File: src/rtl/serial_adder.sv
// Bit-serial ripple adder: one full-adder slice and a carry flop, LSB first, with start/busy/done handshake.
// Optional subtract mode is enabled by defining SERIAL_ADDER_SUB_EN (adds the sub input).

module serial_adder_ha (
    input  logic a_i,
    input  logic b_i,
    output logic s_o,
    output logic c_o
);
    assign s_o = a_i ^ b_i;
    assign c_o = a_i & b_i;
endmodule

// Full adder from two half-adder slices plus an OR, as in the original adder cell.
module serial_adder_fa (
    input  logic a_i,
    input  logic b_i,
    input  logic c_i,
    output logic s_o,
    output logic c_o
);
    logic s1;
    logic c1;
    logic c2;

    serial_adder_ha u_ha0 (
        .a_i (a_i),
        .b_i (b_i),
        .s_o (s1),
        .c_o (c1)
    );

    serial_adder_ha u_ha1 (
        .a_i (s1),
        .b_i (c_i),
        .s_o (s_o),
        .c_o (c2)
    );

    assign c_o = c1 | c2;
endmodule

module serial_adder #(
    parameter int unsigned WIDTH = 8
) (
    input  logic             clk,
    input  logic             rst_n,
    input  logic             start,
    input  logic [WIDTH-1:0] a,
    input  logic [WIDTH-1:0] b,
    input  logic             cin,
`ifdef SERIAL_ADDER_SUB_EN
    input  logic             sub,
`endif
    output logic             busy,
    output logic             done,
    output logic [WIDTH-1:0] sum,
    output logic             cout
);
    localparam int unsigned CW = $clog2(WIDTH) + 1;

    localparam logic [1:0] S_IDLE = 2'd0;
    localparam logic [1:0] S_RUN  = 2'd1;
    localparam logic [1:0] S_DONE = 2'd2;

    logic [1:0]       state_q, state_d;
    logic [WIDTH-1:0] a_sh_q, a_sh_d;
    logic [WIDTH-1:0] b_sh_q, b_sh_d;
    logic [WIDTH-1:0] sum_q, sum_d;
    logic [CW-1:0]    cnt_q, cnt_d;
    logic             carry_q, carry_d;
    logic             cout_q, cout_d;
    logic             busy_q, busy_d;
    logic             done_q, done_d;

    logic             sub_sel;
    logic [WIDTH-1:0] b_ld;
    logic             carry_ld;
    logic             fa_s;
    logic             fa_c;

`ifdef SERIAL_ADDER_SUB_EN
    assign sub_sel = sub;
`else
    assign sub_sel = 1'b0;
`endif

    // Subtract is a + ~b + 1: invert B on load and force the carry in.
    assign b_ld     = sub_sel ? ~b : b;
    assign carry_ld = sub_sel ? 1'b1 : cin;

    serial_adder_fa u_fa (
        .a_i (a_sh_q[0]),
        .b_i (b_sh_q[0]),
        .c_i (carry_q),
        .s_o (fa_s),
        .c_o (fa_c)
    );

    // State and datapath registers
    always_ff @(posedge clk) begin
        if (!rst_n) begin
            state_q <= S_IDLE;
            a_sh_q  <= '0;
            b_sh_q  <= '0;
            sum_q   <= '0;
            cnt_q   <= '0;
            carry_q <= 1'b0;
            cout_q  <= 1'b0;
            busy_q  <= 1'b0;
            done_q  <= 1'b0;
        end else begin
            state_q <= state_d;
            a_sh_q  <= a_sh_d;
            b_sh_q  <= b_sh_d;
            sum_q   <= sum_d;
            cnt_q   <= cnt_d;
            carry_q <= carry_d;
            cout_q  <= cout_d;
            busy_q  <= busy_d;
            done_q  <= done_d;
        end
    end

    // Next-state and datapath update
    always_comb begin
        state_d = state_q;
        a_sh_d  = a_sh_q;
        b_sh_d  = b_sh_q;
        sum_d   = sum_q;
        cnt_d   = cnt_q;
        carry_d = carry_q;
        cout_d  = cout_q;
        busy_d  = 1'b0;
        done_d  = 1'b0;

        case (state_q)
            S_IDLE, S_DONE: begin
                if (start) begin
                    a_sh_d  = a;
                    b_sh_d  = b_ld;
                    carry_d = carry_ld;
                    cnt_d   = '0;
                    sum_d   = '0;
                    state_d = S_RUN;
                end else begin
                    state_d = S_IDLE;
                end
            end
            S_RUN: begin
                sum_d   = (sum_q >> 1) | (WIDTH'(fa_s) << (WIDTH - 1));
                a_sh_d  = a_sh_q >> 1;
                b_sh_d  = b_sh_q >> 1;
                carry_d = fa_c;
                cnt_d   = cnt_q + CW'(1);
                // Last slice: this edge processes bit WIDTH-1.
                if (cnt_q == CW'(WIDTH - 1)) begin
                    cout_d  = fa_c;
                    state_d = S_DONE;
                end
            end
            default: state_d = S_IDLE;
        endcase

        busy_d = (state_d == S_RUN);
        done_d = (state_d == S_DONE);
    end

    assign busy = busy_q;
    assign done = done_q;
    assign sum  = sum_q;
    assign cout = cout_q;

endmodule

File: config.mk
export PLATFORM = ihp-sg13g2
export DESIGN_NAME = serial_adder
export DESIGN_NICKNAME = d
export VERILOG_FILES = /design/src/rtl/serial_adder.sv
export SDC_FILE = /design/constraint.sdc
export NUM_CORES = 1
export LEC_CHECK = 0
export BUFFER_PORTS_ARGS = -buffer_cell sg13g2_buf_4
export CAP_MARGIN = 20
export CORE_MARGIN = 20
export CORE_UTILIZATION = 50
export DETAILED_ROUTE_END_ITERATION = 7
export PLACE_DENSITY = 0.75
export SLEW_MARGIN = 20
export SYNTH_ARGS = -nofsm -noshare
export SYNTH_HDL_FRONTEND = slang
export SYNTH_SLANG_ARGS = --single-unit
File: constraint.sdc
create_clock -name clk -period 1.9 [get_ports clk]
set_input_delay 0.38 -clock clk [delete_from_list [all_inputs] [get_ports clk]]
set_output_delay 0.38 -clock clk [all_outputs]
set_load 0.02 [all_outputs]
### Word-level counts from Yosys, hierarchy flattened

Cells that the tools add are included.

| storage, ports and cells | value |
|---|---|
| output and inout bits | 11 |
| bits in registers | 34 |
| logic and storage cells | 40 |
| bits of input ports | 20 |

| cells by class | value |
|---|---|
| reductions and logical operators | 5 |
| bitwise operators | 6 |
| mux-type cells | 13 |
| add/subtract/negate cells | 1 |
| eq/ne operators | 6 |

Operators with widths:

| kind | count |
|---|---|
| case mux 8 bit (2 select lines) | 3 |
| 2-to-1 mux 8 bit | 3 |
| OR 7 x 8 -> 8 bit | 1 |
| case mux 4 bit (2 select lines) | 1 |
| adder 4 x 1 -> 4 bit, second input constant | 1 |
| == test 2 x 1 -> 1 bit, second input constant | 2 |
| == test 2 bit, second input constant | 2 |
| == test 4 x 3 -> 1 bit, second input constant | 1 |
| 2-to-1 mux 4 bit | 1 |
| case mux 2 bit (2 select lines) | 1 |
| AND reduction 2 bit | 2 |
| AND 1 bit | 2 |
| zero test 2 bit | 1 |
| 2-to-1 mux 1 bit | 2 |
| 2-to-1 mux 2 bit | 1 |
| inequality test 2 bit, second input constant | 1 |
| case mux 1 bit (2 select lines) | 1 |
| nonzero test 2 bit | 1 |
| OR reduction 2 bit | 1 |
| XOR 1 bit | 2 |
| OR 1 bit | 1 |

### Depth between registers and ports, before layout

Gate-level depths: netlist of the first run.

| logic depth | value |
|---|---|
| word-level depth | 4 |
| depth in mapped cells | 6 |
| depth with buffers taken out | 4 |

### Cells and area by module

A second synthesis of the first run with hierarchy kept.

| second synthesis, totals | value |
|---|---|
| cells, all modules | 185 |
| area, all modules | 3171.6 um^2 |

Modules (own cells, without submodules):

| module | area an instance (um^2) | cells each | seq. area each (um^2) | instances |
|---|---|---|---|---|
| serial_adder | 3115.3 | 180 | 1567.6 | 1 |
| serial_adder_ha | 23.6 | 2 | 0.0 | 2 |
| serial_adder_fa | 9.1 | 1 | 0.0 | 1 |

### Worst setup path after synthesis of the first run

No wires, ideal clock.

| timing path | value |
|---|---|
| path kind | in2reg |
| start point | input start |
| end point | register sum_q[1], in the netlist sum[1] |
| cell stages on the path | 6 |
| data arrival time | 855 ps |
| setup slack | 925 ps |
| setup time | 120 ps |
| data required time | 1780 ps |
| cells stage by stage | nor2b_2 buf_8 nor2_2 buf_8 a22oi_1 nor2_1 |

| on the way | value |
|---|---|
| longest elaborated chain between the ends | 2 |

Ends and longest elaborated chain:

| what | RTL line | RTL |
|---|---|---|
| start, declared | 48 | `input logic start,` |
| inequality test 2 bit (no source line) | -- |  |
| AND reduction 2 bit (no source line) | -- |  |
| end signal, assigned | 116 | `sum_q <= sum_d;` |
| end, declared | 69 | `logic [WIDTH-1:0] sum_q, sum_d;` |

No other way between the ends.
A chain may end at the register's enable or synchronous reset.

==> results of run 1 <==
==> layer usage <==
layer	share of wire	wire (um)
Metal2	0.56	2851
Metal3	0.42	2116
Metal4	0.023	118
Metal5	0	0
==> worst max-delay path by stage <==
stage          cells after the start   endpoint
6_report                           6     sum[2]
5_1_grt                            6     sum[2]
4_1_cts                            6     sum[2]
3_5_place_dp                       6  b_sh_q[4]
2_1_floorplan                      6     sum[1]
3_3_place_gp                       6  b_sh_q[4]
==> worst reg2reg max path: stages, from the launching register on <==
cell and delay, ns:
dfrbpq_1 0.22, nor2b_2 0.21, buf_1 0.20, nor2_2 0.12, buf_1 0.16, a22oi_1 0.13, nor2_1 0.05
==> area by class of cell <==
cell class	count	area, um^2
Inverter	1	5.443
Timing Repair Buffer	43	529.8
Sequential cell	32	1568
Fill cell	280	1798
Multi-Input combinational cell	112	1114
Clock buffer	9	130.6
Tie cell	32	232.2
==> cell families after synthesis <==
| kind of cell | share of synthesized area |
|---|---|
| flops | 0.5500 |
| other cells | 0.002546 |
| mux | 0.08913 |
| buf+inv | 0.05666 |
| compound gates | 0.1081 |
| simple gates | 0.1783 |
| xor+xnor | 0.01528 |
==> registers in the layout, summed over array words and instances (netlist names) <==
register,flops
a_sh_q,8
b_sh_q,8
busy,1
carry_q,1
cnt_q,4
cout,1
done,1
sum,8
==> stage by stage <==
stage,instances,cell area (um^2),util,power (W)
2_1_floorplan,188,3075,-,0.001092
3_3_place_gp,220,3449,0.6414,0.001123
3_5_place_dp,220,3449,0.6414,0.001130
4_1_cts,229,3580,0.6657,0.001449
5_1_grt,229,3580,0.6657,0.001498
6_report,229,3580,0.6657,0.001441
==> layout by cell type, fill, tap and decap left out, drive strengths merged <==
master  netlist  routed
buf          11      52
nor2         44      44
dfrbpq       32      32
tiehi         1      32
o21ai        15      15
mux2         14      14
a22oi        10      10
a21oi         7       7
nand2         4       4
nand2b        3       3
nor2b         3       3
nand3         2       2
xnor2         2       2
and2          2       2
inv           1       1
and4          1       1
and3          1       1
or2           1       1
xor2          1       1
nor3          1       1
nand3b        1       1
==> power by group through the flow <==
stage / clock [W] / sequential [W] / combinational (W)
6_report: 0.000318 / 0.000975 / 0.000148
5_1_grt: 0.000356 / 0.000978 / 0.000164
4_1_cts: 0.000327 / 0.000975 / 0.000146
3_5_place_dp: 0 / 0.000985 / 0.000146
3_3_place_gp: 0 / 0.000983 / 0.000140
2_1_floorplan: 0 / 0.000980 / 0.000111
==> impl_metrics.env, run 1 <==
export IMPL_status="finished clean"
export IMPL_holdPathStages=2
export IMPL_worstHoldStart="cout"
export IMPL_numCtsBuffers=9
export IMPL_dp_hpwl_um=4123
export IMPL_track_usage=0.05711
export IMPL_area_delta_synth_final_pct=25.59
export IMPL_clock_latency_ns=0.22
export IMPL_path_delay_family="simple AND/OR/NAND/NOR gates"
export IMPL_pre_cts_slack_ns=0.4765
export IMPL_endpoint_kind="register"
export IMPL_period_share=0.6361
export IMPL_fp_row_count=19
export IMPL_synth_top_area_frac=0.5500
export IMPL_vias=1236
export IMPL_post_cts_setup_buffers=0
export IMPL_cp_buffers_inverters=2
export IMPL_io_pins=31
export IMPL_cp_start_kind="register"
export IMPL_die_x_um=115.5
export IMPL_grt_pass1_wl_um=8316
export IMPL_tightest_slew_ns=0.2214
export IMPL_cts_resized=0
export IMPL_die_h_um=115.5
export IMPL_worstPathArrival_ns=1.31
export IMPL_avgRoutedWirePerCell_um=22.21
export IMPL_grt_busiest_layer="Metal2"
export IMPL_cts_tree="done"
export IMPL_use_metal2=0.1535
export IMPL_antenna_left=0
export IMPL_gr_total_overflow=0
export IMPL_hold_buffers=0
export IMPL_worst_slack_ns=0.6915
export IMPL_fmax_ghz=0.8275
export IMPL_drc_errors=0
export IMPL_worstHoldEndpoint="cout"
export IMPL_cellLeakagePower_nw=131.2
export IMPL_grt_util_metal3=0.08399
export IMPL_ys_seq_area_frac=0.5500
export IMPL_synthFlopType="dfrbpq_1"
export IMPL_finalSetupViolCount=0
export IMPL_gp_congestion=0.5030
export IMPL_peakVddDrop_mv=3.011
export IMPL_drt_first_pass_iters=4
export IMPL_hold_class="register to register"
export IMPL_initial_core_util=0.5300
export IMPL_dieArea_um2=13340
export IMPL_drv_fanout=0
export IMPL_grt_max_degree=9
export IMPL_grt_pass1_vias=1305
export IMPL_rrSetupSlack_ns=0.69
export IMPL_rr_startpoint="busy"
export IMPL_clock_root_buffer="buf_4"
export IMPL_yosys_register_bits=32
export IMPL_critPathKind="register to register"
export IMPL_num_tap_cells=0
export IMPL_fin_tns_setup_ns=0
export IMPL_holdWs_ns=0.3119
export IMPL_slew_violations=0
export IMPL_synthesis_area_um2=2850
export IMPL_sw_frac_of_total=0.1652
export IMPL_htreeDepth=3
export IMPL_drive_gt1_frac=0.1834
export IMPL_seqPwrFrac=0.677
export IMPL_rsz0062_at_grt="false"
export IMPL_pwr_share_comb=0.103
export IMPL_synth_area_per_cell_um2=18.16
export IMPL_cp_required_ns=2.00
export IMPL_crit_path_max_incr_delay_ns=0.22
export IMPL_drt_iter0_drc=57
export IMPL_hold_violations=0
export IMPL_clk_path_buf_depth=2
export IMPL_grtUsagemetal4=0
export IMPL_power_density_nw_per_um2=402.5
export IMPL_crit_chain="nor2b_2 -> buf_1 -> nor2_2 -> buf_1 -> a22oi_1 -> nor2_1"
export IMPL_crit_fanout=8
export IMPL_antenna_found_initial=0
export IMPL_skew_ns=0.003097
export IMPL_cp_slowest_cell="dfrbpq_1"
export IMPL_fin_nets=251
export IMPL_max_slew_margin=0.9117
export IMPL_vias_per_cell=5.397
export IMPL_numPortBuffers=30
export IMPL_r2r_end="sum[2]"
export IMPL_clkTransAtPathRegs_ns=0.04
export IMPL_drt_wl_total_um=5086
export IMPL_power_frac_clock=0.221
export IMPL_p_int_w=0.001203
export IMPL_yosysTopAreaCell="dfrbpq_1"
export IMPL_diodes=0
export IMPL_crit_top_cell="buf_1"
export IMPL_synthMostInstantiatedCell="nor2_1"
export IMPL_yosys_warnings=1
export IMPL_period_needed_ns=1.209
export IMPL_clock_sinks=32
export IMPL_core_area_um2=5378
export IMPL_p_switching_w=0.0002380
export IMPL_synthCells=157
export IMPL_reg2reg_depth=6
export IMPL_drv_cap=0
export IMPL_ys_types=25
export IMPL_yosys_top_cells_count="43 x nor2_1, 32 x dfrbpq_1, 15 x o21ai_1"
export IMPL_startpoint="busy"
export IMPL_synthTopCellsByArea="dfrbpq_1 55%, nor2_1 11%, mux2_1 8.9%"
Note: power is estimated with default switching activity, not from simulation.
==> inputs of run 2 (changes only) <==
==> constraint.sdc (replaced) <==
create_clock -name clk -period 1.2 [get_ports clk]
set_input_delay 0.24 -clock clk [delete_from_list [all_inputs] [get_ports clk]]
set_output_delay 0.24 -clock clk [all_outputs]
set_load 0.02 [all_outputs]
==> run 2 against run 1 <==
Fmax increased by 15%. Critical path depth decreased by 1. Wire length decreased by 2.7%. Core utilization increased by 0.74 points. Clock skew increased by 0.0010 ns. Critical path type unchanged. Highest routed layer unchanged.
==> impl_metrics.env, run 2 (synthesized netlist as in run 1, its figures left out) <==
export IMPL_period_share=0.8766
export IMPL_stdcell_area_um2=3620
export IMPL_skew_ns=0.004141
export IMPL_clkTransAtPathRegs_ns=0.04
export IMPL_numPortBuffers=30
export IMPL_dieArea_um2=13340
export IMPL_fp_row_count=19
export IMPL_area_delta_synth_final_pct=26.99
export IMPL_clock_sinks=32
export IMPL_power_density_nw_per_um2=633.8
export IMPL_fin_tns_setup_ns=0
export IMPL_clock_latency_ns=0.22
export IMPL_seqPwrFrac=0.672
export IMPL_fin_nets=251
export IMPL_tightest_slew_ns=0.2532
export IMPL_multi_input_area_um2=1114
export IMPL_htreeDepth=3
export IMPL_metal3_length_um=2228
export IMPL_crit_fanout=8
export IMPL_drv_fanout=0
export IMPL_grt_pass1_vias=1268
export IMPL_hold_class="input pin to register"
export IMPL_peakVddDrop_mv=5.690
export IMPL_cp_required_ns=1.30
export IMPL_vias_per_cell=5.428
export IMPL_antenna_found_initial=0
export IMPL_dp_hpwl_um=3953
export IMPL_p_int_w=0.001915
export IMPL_drv_cap=0
export IMPL_clk_path_buf_depth=2
export IMPL_vias=1243
export IMPL_antenna_left=0
export IMPL_layout_common_cells="43 x nor2_1, 39 x buf_4, 32 x dfrbpq_1, 32 x tiehi, 15 x o21ai_1"
export IMPL_metal2_length_um=2660
export IMPL_cellLeakagePower_nw=129.5
export IMPL_gr_total_overflow=0
export IMPL_hold_violations=0
export IMPL_critPathKind="register to register"
export IMPL_p_switching_w=0.0003794
export IMPL_numCtsBuffers=9
export IMPL_endpoint_kind="register"
export IMPL_cp_start_kind="register"
export IMPL_avgRoutedWirePerCell_um=21.60
export IMPL_die_x_um=115.5
export IMPL_cts_resized=0
export IMPL_hold_buffers=0
export IMPL_core_area_um2=5378
export IMPL_drc_errors=0
export IMPL_gp_congestion=0.5057
export IMPL_drive_gt1_frac=0.2096
export IMPL_grt_pass1_wl_um=7891
export IMPL_dr_wl_metal4_um=59
export IMPL_fillers=267
export IMPL_final_seq_area_um2=1568
export IMPL_finalSetupViolCount=0
export IMPL_fmax_ghz=0.9506
export IMPL_slew_violations=0
export IMPL_diodes=0
export IMPL_place_area_um2=3489
export IMPL_pwr_share_comb=0.106
export IMPL_routed_top_layer="Metal4"
export IMPL_cts_tree="done"
export IMPL_die_h_um=115.5
export IMPL_clock_root_buffer="buf_4"
export IMPL_initial_core_util=0.5300
export IMPL_max_slew_margin=0.8990
export IMPL_power_frac_clock=0.222
export IMPL_grt_max_degree=9
export IMPL_sw_frac_of_total=0.1654
export IMPL_drt_wl_total_um=4947
export IMPL_final_common_cell="nor2_1"
export IMPL_track_usage=0.05402
export IMPL_post_cts_setup_buffers=0
export IMPL_status="finished clean"
export IMPL_io_pins=31
export IMPL_period_needed_ns=1.052
export IMPL_worstPathArrival_ns=1.15
export IMPL_rsz0062_at_grt="false"
export IMPL_drt_first_pass_iters=4
export IMPL_num_tap_cells=0
export IMPL_drt_iter0_drc=56
## run 2: cell types whose count changed in the layout (fill, tap and decap cells not counted)
cell	before	now
buf_8	0	2
buf_1	13	7
buf_2	0	4
## run 2: final cells by class
cell class | count | share of cell area
flip-flops and latches | 32 | 0.4331
multi-input cells | 112 | 0.3078
repair buffers | 43 | 0.1574
tie cells | 32 | 0.06416
clock buffers | 9 | 0.03609
inverters | 1 | 0.001504
## run 2: power by group through the flow
| stage | registers (W) | logic, W | clock network, W |
|---|---|---|---|
| floorplan | 0.00155 | 0.000176 | 0 |
| global placement | 0.00156 | 0.000234 | 0 |
| detailed placement | 0.00156 | 0.000240 | 0 |
| CTS | 0.00154 | 0.000242 | 0.000532 |
| global route | 0.00155 | 0.000266 | 0.000573 |
| finish | 0.00154 | 0.000243 | 0.000509 |
## run 2: worst paths after layout
check	startpoint	to	slack [ns]	cells past startpoint
setup / recovery	busy	sum[0]	0.15	5
hold / removal	rst_n	done	0.20	2
setup reg to reg	busy	sum[0]	0.15	5
hold reg to reg	b_sh_q[7]	b_sh_q[7]	0.31	2
## run 2: stage by stage
step | total power [W] | setup slack (ns) | cells | hold WS, ns | utilization
3_3_place_gp | 0.001789 | 0.1197 | 220 | 0.2991 | 0.6488
4_1_cts | 0.002315 | 0.1574 | 229 | 0.1915 | 0.6731
2_1_floorplan | 0.001728 | 0.3277 | 188 | 0.2828 | -
6_report | 0.002294 | 0.1480 | 229 | 0.1993 | 0.6731
3_5_place_dp | 0.001797 | 0.04483 | 220 | 0.2999 | 0.6488
5_1_grt | 0.002386 | 0.08924 | 229 | 0.1865 | 0.6731
## run 2: worst max-delay path, cell delays in order (launching register included)
cell	delay, ns
dfrbpq_1	0.22
nor2b_2	0.23
nor2_2	0.14
buf_1	0.17
a22oi_1	0.12
nor2_1	0.05
## run 2: layer usage
layer / GRT usage / vias up
Metal5: 0 / -
Metal4: 0 / 0
Metal2: 0.1373 / 557
Metal3: 0.08530 / 14
Metal1: - / 672
==> inputs of run 3 (changes only) <==
--- a/config.mk
+++ b/config.mk
@@ -5,6 +5,7 @@
 export SDC_FILE = /design/constraint.sdc
 export NUM_CORES = 1
 export LEC_CHECK = 0
+export ABC_AREA = 1
 export BUFFER_PORTS_ARGS = -buffer_cell sg13g2_buf_4
 export CAP_MARGIN = 20
 export CORE_MARGIN = 20
==> run 3 against run 2 <==
Hold slack gained 0.0093 ns. Die area shrank 2.3%. Worst setup slack gained 0.041 ns. Critical path depth grew 1. Wire length grew 4.9%. Count of clock-buffer cells in the layout is the same. Critical path type unchanged. Critical endpoint is now sum[6]. Largest cell class unchanged. Largest power group unchanged.
==> impl_metrics.env, run 3 <==
export IMPL_die_x_um=114.2
export IMPL_yosysTopAreaCell="dfrbpq_1"
export IMPL_cts_resized=0
export IMPL_post_cts_setup_buffers=0
export IMPL_stdcell_count=245
export IMPL_hold_violations=0
export IMPL_ys_types=18
export IMPL_synthesis_area_um2=2752
export IMPL_grt_pass1_vias=1319
export IMPL_synthCells=169
export IMPL_num_tap_cells=0
export IMPL_numCtsBuffers=9
export IMPL_cts_tree="done"
export IMPL_initial_core_util=0.5473
export IMPL_diodes=0
export IMPL_clkTransAtPathRegs_ns=0.04
export IMPL_tightest_slew_ns=0.1903
export IMPL_vias_per_cell=5.335
export IMPL_clk_path_buf_depth=2
export IMPL_fin_nets=267
export IMPL_clock_sinks=32
export IMPL_drc_errors=0
export IMPL_critPathKind="register to register"
export IMPL_cp_start_kind="register"
export IMPL_layout_common_cells="39 x buf_4, 32 x dfrbpq_1, 32 x tiehi, 31 x o21ai_1, 26 x nand2_1"
export IMPL_htreeDepth=3
export IMPL_peakVddDrop_mv=6.331
export IMPL_dp_cells=236
export IMPL_drive_gt1_frac=0.1796
export IMPL_core_area_um2=5030
export IMPL_gp_congestion=0.5045
export IMPL_max_slew_margin=0.9241
export IMPL_synthMostInstantiatedCell="dfrbpq_1"
export IMPL_area_delta_synth_final_pct=28.35
export IMPL_synth_area_per_cell_um2=16.29
export IMPL_cellLeakagePower_nw=114.5
export IMPL_power_density_nw_per_um2=635.9
export IMPL_dp_hpwl_um=4275
export IMPL_fp_row_count=18
export IMPL_skew_ns=0.004239
export IMPL_antenna_left=0
export IMPL_fin_tns_setup_ns=0
export IMPL_clock_root_buffer="buf_4"
export IMPL_fillers=245
export IMPL_ys_seq_area_frac=0.5696
export IMPL_final_common_cell="buf_4"
export IMPL_crit_fanout=8
export IMPL_rsz0062_at_grt="false"
export IMPL_period_needed_ns=1.011
export IMPL_drv_cap=0
export IMPL_synthTopCellsByArea="dfrbpq_1 57%, o21ai_1 10%, nand2_1 6.9%"
export IMPL_dieArea_um2=13040
export IMPL_yosys_top_cells_count="32 x dfrbpq_1, 31 x o21ai_1, 26 x nand2_1"
export IMPL_endpoint_kind="register"
export IMPL_slew_violations=0
export IMPL_die_h_um=114.2
export IMPL_yosys_register_bits=32
export IMPL_status="finished clean"
export IMPL_finalSetupViolCount=0
export IMPL_drt_iter0_drc=83
export IMPL_holdWs_ns=0.2086
export IMPL_grt_max_degree=9
export IMPL_avgRoutedWirePerCell_um=21.18
export IMPL_io_pins=31
export IMPL_fmax_ghz=0.9896
export IMPL_cp_required_ns=1.29
export IMPL_worstPathArrival_ns=1.10
export IMPL_drv_fanout=0
export IMPL_vias=1307
export IMPL_period_share=0.8421
export IMPL_synthFlopType="dfrbpq_1"
export IMPL_hold_buffers=0
export IMPL_clock_latency_ns=0.22
export IMPL_gr_total_overflow=0
export IMPL_synth_top_area_frac=0.5696
export IMPL_numPortBuffers=30
export IMPL_drt_wl_total_um=5188
export IMPL_yosys_warnings=1
export IMPL_antenna_found_initial=0
export IMPL_hold_class="input pin to register"
export IMPL_track_usage=0.06023
export IMPL_grt_pass1_wl_um=8222
export IMPL_drt_first_pass_iters=4
-- run 3: cell types whose count changed after synthesis, sizes merged, moves of 2 or more --
cell,delta
mux2,-14
nor2b,-3
inv,+12
and2,-2
xnor2,-2
nor2,-28
nand2,+24
o21ai,+16
a21oi,+13
nand3,+2
-- run 3: metrics by stage --
step	utilization	area, um^2	power, W	setup WS [ns]
2_1_floorplan	-	2977	0.001689	0.2987
3_3_place_gp	0.6764	3402	0.001748	0.1784
3_5_place_dp	0.6764	3402	0.001758	0.1088
4_1_cts	0.7024	3533	0.002258	0.1919
5_1_grt	0.7024	3533	0.002333	0.09072
6_report	0.7024	3533	0.002246	0.1895
-- run 3: layout make-up --
type / count / area [um^2] / area share
inverters: 13 / 79.83 / 0.02260
flip-flops and latches: 32 / 1568 / 0.4438
clock buffers: 9 / 130.6 / 0.03698
repair buffers: 46 / 551.6 / 0.1561
multi-input cells: 113 / 970.7 / 0.2748
tie cells: 32 / 232.2 / 0.06574
-- run 3: final timing paths --
path                                start  slack (ns)         to  depth (start not counted)
worst min-delay path                rst_n        0.21   cnt_q[2]                          3
worst max-delay path                 busy        0.19     sum[6]                          6
worst min register to register  a_sh_q[5]        0.29  a_sh_q[4]                          2
worst max register to register       busy        0.19     sum[6]                          6
-- run 3: power by group --
part	switching, W	total (W)	internal (W)
registers	0.0000247	0.00154	0.00152
logic	0.000122	0.000204	0.0000816
clock network	0.000227	0.000501	0.000273
total	0.000374	0.00225	0.00187
-- run 3: metal layers --
| layer | routed length, um | share of wire | global-route usage |
|---|---|---|---|
| Metal4 | 52 | 0.010 | 0 |
| Metal5 | 0 | 0 | 0 |
| Metal2 | 3033 | 0.58 | 0.1641 |
| Metal3 | 2102 | 0.41 | 0.08660 |
-- run 3: critical path: stages, from the launching register on --
cell and delay, ns:
dfrbpq_1 0.20, nand2b_1 0.15, nand2_2 0.15, inv_4 0.05, buf_1 0.16, a22oi_1 0.09, nor2_1 0.08
-- run 3: kinds of logic (layout without fill, tap and decap cells) --
| group | after synthesis | in the layout | share of synthesized area |
|---|---|---|---|
| AO/OA/AOI/OAI | 60 | 60 | 0.2036 |
| buffers and inverters | 23 | 68 | 0.07516 |
| flip-flops | 32 | 32 | 0.5696 |
| other | 1 | 32 | 0.002637 |
| AND/OR/NAND/NOR | 53 | 53 | 0.1490 |
